[src/rtl/full_adder_pkg.sv]
// ---------------------------------------------------------------------------
// full_adder_pkg
// Shared definitions for the registered ripple-carry adder.
//   MAX_WIDTH : widest operand the adder is meant to be built with.
//   ref_add   : golden {carry, sum} of a + b + cin for a given width. Operands
//               are passed zero-extended to MAX_WIDTH. Result bit `width` is
//               the carry-out and bits [width-1:0] are the sum. All higher
//               bits are zero.
// ---------------------------------------------------------------------------
package full_adder_pkg;

    localparam int MAX_WIDTH = 64;

    function automatic logic [MAX_WIDTH:0] ref_add(
        input logic [MAX_WIDTH-1:0] a,
        input logic [MAX_WIDTH-1:0] b,
        input logic                 cin,
        input int unsigned          width
    );
        logic [MAX_WIDTH:0] full;
        logic [MAX_WIDTH:0] mask;
        full = {1'b0, a} + {1'b0, b} + {{MAX_WIDTH{1'b0}}, cin};
        // Keep sum bits plus the carry bit. At width == MAX_WIDTH the shift
        // overflows to zero, and subtracting 1 then gives an all-ones mask.
        mask = ({{MAX_WIDTH{1'b0}}, 1'b1} << (width + 1)) - 1'b1;
        return full & mask;
    endfunction

endpackage

[src/rtl/full_adder_cell.sv]
// ---------------------------------------------------------------------------
// full_adder_cell
// Purely combinational 1-bit full adder. It is the link in the ripple chain.
//   a, b : operand bits
//   cin  : carry into this bit
//   s    : sum bit, a ^ b ^ cin
//   cout : carry out, the majority of (a, b, cin)
// ---------------------------------------------------------------------------
module full_adder_cell (
    input  logic a,
    input  logic b,
    input  logic cin,
    output logic s,
    output logic cout
);

    assign s    = a ^ b ^ cin;
    assign cout = (a & b) | (a & cin) | (b & cin);

endmodule

[src/rtl/full_adder.sv]
// ---------------------------------------------------------------------------
// full_adder
// Registered WIDTH-bit adder: {final_carry, final_sum} = a + b + cin.
// A ripple chain of full_adder_cell instances feeds one output register.
// The result appears one clock after it is captured.
//   clk         : rising-edge clock
//   rst         : asynchronous, active-high reset. It clears the outputs at once.
//   in_valid    : a/b/cin are captured at the edge only while this is high
//   a, b        : unsigned addends, WIDTH bits
//   cin         : carry into bit 0
//   out_valid   : high for the one cycle after a capture
//   final_sum   : registered (a + b + cin) mod 2^WIDTH
//   final_carry : registered carry-out of the MSB
// ---------------------------------------------------------------------------
module full_adder
    import full_adder_pkg::*;
#(
    parameter int WIDTH = 1
) (
    input  logic             clk,
    input  logic             rst,
    input  logic             in_valid,
    input  logic [WIDTH-1:0] a,
    input  logic [WIDTH-1:0] b,
    input  logic             cin,
    output logic             out_valid,
    output logic [WIDTH-1:0] final_sum,
    output logic             final_carry
);

    // carry_chain[gi] is the carry into bit gi. carry_chain[WIDTH] is the carry-out.
    logic [WIDTH:0]   carry_chain;
    logic [WIDTH-1:0] sum_next;

    logic [WIDTH-1:0] sum_reg;
    logic             carry_reg;
    logic             valid_reg;

    assign carry_chain[0] = cin;

    generate
        for (genvar gi = 0; gi < WIDTH; gi++) begin : g_cell
            full_adder_cell u_cell (
                .a    (a[gi]),
                .b    (b[gi]),
                .cin  (carry_chain[gi]),
                .s    (sum_next[gi]),
                .cout (carry_chain[gi+1])
            );
        end
    endgenerate

    // The result registers only load on a capture. They hold their value
    // through idle cycles, while out_valid tracks in_valid on every cycle.
    always_ff @(posedge clk or posedge rst) begin
        if (rst) begin
            sum_reg   <= '0;
            carry_reg <= 1'b0;
            valid_reg <= 1'b0;
        end else begin
            valid_reg <= in_valid;
            if (in_valid) begin
                sum_reg   <= sum_next;
                carry_reg <= carry_chain[WIDTH];
            end
        end
    end

    assign final_sum   = sum_reg;
    assign final_carry = carry_reg;
    assign out_valid   = valid_reg;

endmodule

[config.mk]
export PLATFORM = asap7
export DESIGN_NAME = full_adder
export DESIGN_NICKNAME = d
export VERILOG_FILES = /design/src/rtl/full_adder_pkg.sv /design/src/rtl/full_adder_cell.sv /design/src/rtl/full_adder.sv
export SDC_FILE = /design/constraint.sdc
export NUM_CORES = 1
export LEC_CHECK = 0
export BUFFER_PORTS_ARGS = -buffer_cell BUFx2_ASAP7_75t_R
export CORE_AREA = 1 1 5.1 5.3
export CORNER = BC
export CTS_BUF_LIST = BUFx4_ASAP7_75t_R BUFx8_ASAP7_75t_R
export DETAILED_ROUTE_END_ITERATION = 8
export DIE_AREA = 0 0 6.1 6.3
export GPL_TIMING_DRIVEN = 0
export SKIP_CTS_REPAIR_TIMING = 1
export SLEW_MARGIN = 15
export SYNTH_ARGS = -nofsm -noshare
export SYNTH_HDL_FRONTEND = slang
export SYNTH_SLANG_ARGS = --single-unit
[constraint.sdc]
# times in ps, capacitances in fF
create_clock -name clk -period 240 [get_ports clk]
set_input_delay 72 -clock clk [delete_from_list [all_inputs] [get_ports clk]]
set_output_delay 72 -clock clk [all_outputs]
set_load 2 [all_outputs]
==> results of run 1 <==
-- registers in the layout, indices dropped and copies added (netlist names) --
signal	cells
final_carry	1
final_sum	1
out_valid	1
-- power by group through the flow --
stage | registers (mW) | clock network [mW] | logic (mW)
after floorplan | 0.0195 | 0 | 0.00698
after global placement | 0.0195 | 0 | 0.0124
after detailed placement | 0.0196 | 0 | 0.0125
after CTS | 0.0193 | 0.0493 | 0.0125
after global routing | 0.0194 | 0.0507 | 0.0130
final | 0.0193 | 0.0487 | 0.0123
-- synthesized netlist by cell type --
cell	count	area, um^2
TIEHIx1	1	0.0437
NAND2x1	2	0.175
INVx1	2	0.0875
INVx2	2	0.117
OA21x2	2	0.204
FAx1	1	0.204
DFFASRHQNx1	3	1.14
-- area by class of cell --
| class | count | area [um^2] |
|---|---|---|
| clock buffers | 4 | 0.408 |
| fillers | 87 | 12.5 |
| inverters | 4 | 0.204 |
| multi-input cells | 5 | 0.583 |
| flip-flops and latches | 3 | 1.14 |
| well taps | 30 | 0.875 |
| tie cells | 3 | 0.131 |
| repair buffers | 8 | 0.583 |
-- metrics by stage --
stage	hold slack [ps]	utilization, %	power, mW	std cells	instance area, um^2
after floorplan	51.8	-	0.0265	15	2.06
after global placement	49.0	21.4	0.0319	53	3.51
after detailed placement	49.1	21.4	0.0321	53	3.51
after CTS	39.8	23.9	0.0811	57	3.92
after global routing	40.0	23.9	0.0832	57	3.92
final	39.8	23.9	0.0803	57	3.92
-- layout by cell type, fill, tap and decap left out --
cell	count
BUFx2	8
BUFx4	4
DFFASRHQNx1	3
FAx1	1
INVx1	2
INVx2	2
NAND2x1	2
OA21x2	2
TIEHIx1	3
-- layer usage --
| layer | share of wire [%] | up-vias | track usage, % |
|---|---|---|---|
| M4 | 24 | 5 | 2.29 |
| M3 | 32 | 11 | 1.87 |
| M7 | 0 | - | 0 |
| M5 | 8.1 | 0 | 1.96 |
| M1 | - | 58 | - |
| M2 | 32 | 77 | 2.57 |
| M6 | 0 | 0 | 0 |
-- cell families (layout without fill, tap and decap cells) --
| family | count (synthesis) | after routing |
|---|---|---|
| AO/OA/AOI/OAI | 2 | 2 |
| adder cells (fa/ha/maj) | 1 | 1 |
| other | 1 | 3 |
| AND/OR/NAND/NOR | 2 | 2 |
| buffers and inverters | 4 | 16 |
| flip-flops | 3 | 3 |
-- worst max-delay path, cell delays in order, from the launching register on --
cell,delay [ps]
DFFASRHQNx1,41
INVx2,8
BUFx2,15
-- path summary, 6_finish.rpt --
check                                               end
worst max-delay path                        final_carry
worst min-delay path              final_sum$_DFFE_PP0P_
worst max register to register  final_carry$_DFFE_PP0P_
worst min register to register    final_sum$_DFFE_PP0P_
max in group asynchronous           out_valid$_DFF_PP0_
min in group clk                    out_valid$_DFF_PP0_
==> summary.txt, run 1 <==
Worst setup path
  – Worst EP required: 168 ps
  – Reg2Reg Depth: 2
  – Critical Path Start: final_carry$_DFFE_PP0P_
  – Critical path type: flip-flop to primary output
  – Worst r2r src: final_carry$_DFFE_PP0P_
  – R2R setup slack: 163 ps
  – WP data arrival: 97 ps
  – CP max FO: 2
  – CP Capture Type: primary output
  – Startpoint types: flip-flop

Final layout
  – Fin nets: 35
  – Fraction of layout cells with a size suffix above 1: 59.3%
  – # diodes: 0
  – Area Overhead vs Synth: 99.3%

Detailed routing
  – DRC: 0
  – Final WL: 37 um
  – Vias: 151
  – Drt wl/cell: 0.649 um
  – Routed Antenna Nets: 0
  – M2 wire length: 12 um
  – Vias per inst: 2.65
  – M3 WL: 12 um
  – DRT Pass-1 Iters: 1
  – Starting DRT DRC Count: 0
  – M4 wire length: 9 um

Synth
  – Synthesized area: 1.97 um^2
  – Post-synthesis compound-gate area fraction: 10.4%
  – Adder-cell share of the synthesized area: 10.4%
  – Distinct cell type count of the synthesized netlist: 7
  – Syn avg cell area: 0.151 um^2
  – Yosys warns: 1
  – Largest family of logic cells by synthesized area: adder cells
  – Mapped Cells: 13
  – XOR/XNOR Fraction of Synth Area: 0%
  – Simple-Gate Fraction of Synth Area: 8.89%
  – Yosys reg bits: 3
  – Post-synthesis sequential area ratio: 57.8%

GRT
  – Number of global-route vias before repair: 161
  – Largest net degree at the start of global routing: 6
  – Total congestion overflow: 0
  – Global-route wire length before repair: 64 um
  – Total track usage: 1.66%

Clock tree
  – H-tree lvl count: 1
  – Reg clk slew, reported paths: 7 ps
  – Longest Clk Path Bufs: 2
  – CTS tree: done
  – CTS sink cnt: 3
  – Worst-Skew Late Latency: 33 ps
  – Num CTS Buffers: 3
  – Root Driver: BUFx4

Placement
  – RD Place Congestion: 0.471
  – DP HPWL: 33 um
  – DP Worst Slack: 79.1 ps
  – IO Port Bufs: 8

STA
  – Fin crit period: 169 ps
  – Count of pins over their slew limit: 0
  – Number of setup violations in the final report: 0
  – RSZ-0062 raised after global routing: false
  – Final WS setup: 70.8 ps
  – Worst Max-Slew Pin Slew: 32.3 ps
  – FMAX: 5910 MHz
  – Final Hold Viols: 0
  – Clock Skews: 0 ps
  – Final period utilization: 70.5%
  – Setup TNS: 0 ps
  – Slew HR: 89.9%

Power
  – Logic gate share of total power: 15.3%
  – Sequential Power Share: 24.1%
  – P per Cell Area: 20500 mW/mm^2
  – Clock group share of total power: 60.6%
  – Static leakage: 1.56 nW
  – VDD IR max: 3.12 mV
  – Switching share of power: 20.6%
  – Internal power: 63.8 uW
  – NetSw: 16.6 uW

Flow run
  – Max_cap viols: 0

Die
  – Die ar.: 38.4 um^2
  – Initial Utilization: 12.0%
  – Core area: 16.4 um^2
  – I/O pin cnt: 9
  – Die height: 6.30 um
  – Site row count: 15
  – Die Width: 6.10 um

Hold path
  – Min-delay worst type: primary input to async pin

Status
  – Outcome: completed
Power figures use the tool's default switching activity.
==> inputs of run 2 (changes only) <==
clock period = 140 ps   (was 240 ps; I/O delays follow)
==> run 2 against run 1 <==
Against the previous run:
- non-clock buffer count increased by 1
- clock-buffer cell count unchanged
- clock power grew 72%
- hold slack got worse by 30 ps
- largest power group unchanged
==> summary.txt, run 2 (same netlist as run 1, synthesis figures left out) <==
Status
  – Outcome: completed (unchanged)

Worst setup path
  – Worst EP required: 98 ps (was 168 ps)
  – CP Capture Type: primary output (unchanged)
  – Reg2Reg Depth: 3 (was 2)
  – Startpoint types: flip-flop (unchanged)
  – Critical path type: flip-flop to primary output (unchanged)
  – CP max FO: 2 (unchanged)
  – WP data arrival: 96 ps (was 97 ps)

STA
  – Final Hold Viols: 0 (unchanged)
  – FMAX: 7250 MHz
  – Hold_ws: 9.90 ps (was 39.8 ps)
  – Number of setup violations in the final report: 0 (unchanged)
  – Count of pins over their slew limit: 0 (unchanged)
  – Clock Skews: 0 ps (unchanged)
  – RSZ-0062 raised after global routing: true (was false)
  – Slew HR: 89.9% (unchanged)
  – Fin crit period: 138 ps
  – Final period utilization: 98.5%
  – Worst Max-Slew Pin Slew: 32.3 ps (unchanged)

Final layout
  – Register Area: 1.14 um^2 (unchanged)
  – Commonest cells after routing, fill and taps aside: BUFx2, BUFx4, DFFASRHQNx1, TIEHIx1, BUFx3 (was BUFx2, BUFx4, DFFASRHQNx1, TIEHIx1)
  – Area of the multi-input gates: 0.583 um^2 (unchanged)
  – Area Overhead vs Synth: 105% (was 99.3%)
  – Fraction of layout cells with a size suffix above 1: 60.7% (was 59.3%)
  – Commonest non-fill, non-tap cell in the layout: BUFx2 (unchanged)
  – Post-route insts no fill: 58 (was 57)
  – # fillers: 88 (was 87)
  – # diodes: 0 (unchanged)
  – Fin nets: 36 (was 35)
  – Finished Core Util: 24.6% (was 23.9%)

Clock tree
  – Num CTS Buffers: 3 (unchanged)
  – Root Driver: BUFx4 (unchanged)
  – CTS tree: done (unchanged)
  – CTS sink cnt: 3 (unchanged)
  – H-tree lvl count: 1 (unchanged)
  – Reg clk slew, reported paths: 7 ps (about the same)
  – Worst-Skew Late Latency: 33 ps (about the same)
  – Longest Clk Path Bufs: 2 (unchanged)

Placement
  – DP HPWL: 33 um (unchanged)
  – Post-placement cell count: 53 (unchanged)
  – IO Port Bufs: 8 (unchanged)
  – RD Place Congestion: 0.471 (unchanged)

Power
  – P per Cell Area: 34900 mW/mm^2 (was 20500 mW/mm^2)
  – VDD IR max: 5.39 mV (was 3.12 mV)
  – Static leakage: 1.68 nW (was 1.56 nW)
  – Pwr Total: 141 uW (was 80.3 uW)

Detailed routing
  – Starting DRT DRC Count: 0 (unchanged)
  – M3 WL: 14 um (was 12 um)
  – Highest routed layer: M5 (unchanged)
  – M4 wire length: 9 um (unchanged)
  – Final WL: 39 um (was 37 um)
  – Vias per inst: 2.67 (was 2.65)
  – Vias: 155 (was 151)
  – Routed Antenna Nets: 0 (unchanged)
  – DRC: 0 (unchanged)
  – M2 wire length: 13 um (was 12 um)
  – Drt wl/cell: 0.672 um (was 0.649 um)
  – DRT Pass-1 Iters: 1 (unchanged)

Die
  – Core area: 16.4 um^2 (unchanged)
  – Die Width: 6.10 um (unchanged)
  – Die ar.: 38.4 um^2 (unchanged)
  – Die height: 6.30 um (unchanged)
  – Initial Utilization: 12.0% (unchanged)
  – I/O pin cnt: 9 (unchanged)
  – Site row count: 15 (unchanged)

GRT
  – Total track usage: 1.66% (unchanged)
  – Number of global-route vias before repair: 161 (unchanged)
  – Total congestion overflow: 0 (unchanged)
  – Global-route wire length before repair: 64 um (unchanged)
  – Largest net degree at the start of global routing: 6 (unchanged)

Hold path
  – Min-delay worst type: primary input to async pin (unchanged)

Flow run
  – Max_cap viols: 0 (unchanged)
[run 2: cell type report]
cell class | instances | share of cell area (%)
Tap cell | 30 | 21.7
Timing Repair Buffer | 9 | 17.3
Tie cell | 3 | 3.25
Sequential cell | 3 | 28.2
Multi-Input combinational cell | 5 | 14.4
Clock buffer | 4 | 10.1
Inverter | 4 | 5.05
[run 2: power by group]
| group | total (mW) | internal, mW | leakage [nW] | switching (mW) |
|---|---|---|---|---|
| Sequential | 0.0331 | 0.0315 | 0.363 | 0.00164 |
| Clock | 0.0837 | 0.0673 | 0.304 | 0.0164 |
| Combinational | 0.0240 | 0.0130 | 1.01 | 0.0110 |
[run 2: path summary, 6_finish.rpt]
path,startpoint,endpoint,slack [ps]
worst min register to register,final_sum$_DFFE_PP0P_,final_sum$_DFFE_PP0P_,49
min in group clk,in_valid,out_valid$_DFF_PP0_,14
worst max-delay path,final_carry$_DFFE_PP0P_,final_carry,2
worst min-delay path,rst,final_sum$_DFFE_PP0P_,10
worst max register to register,final_carry$_DFFE_PP0P_,final_carry$_DFFE_PP0P_,52
max in group asynchronous,rst,out_valid$_DFF_PP0_,121
[run 2: critical path, stage by stage, from the launching register on]
cell,delay [ps]
DFFASRHQNx1,41
INVx2,8
BUFx3,14
[run 2: per-stage QoR]
stage               worst slack, ps  cell area (um^2)  TNS (ps)
finish                         2.10              4.04         0
global placement               9.42              3.51         0
floorplan                      27.1              2.06         0
global route                  -1.13              4.04     -1.13
detailed placement             9.07              3.51         0
CTS                           0.252              3.92         0
[run 2: metal layers]
layer  up-vias  global-route usage (%)
M2          79                    2.57
M4           5                    2.29
M3          11                    1.87
M5           0                    1.96
M1          60                       -
M6           0                       0
M7           -                       0
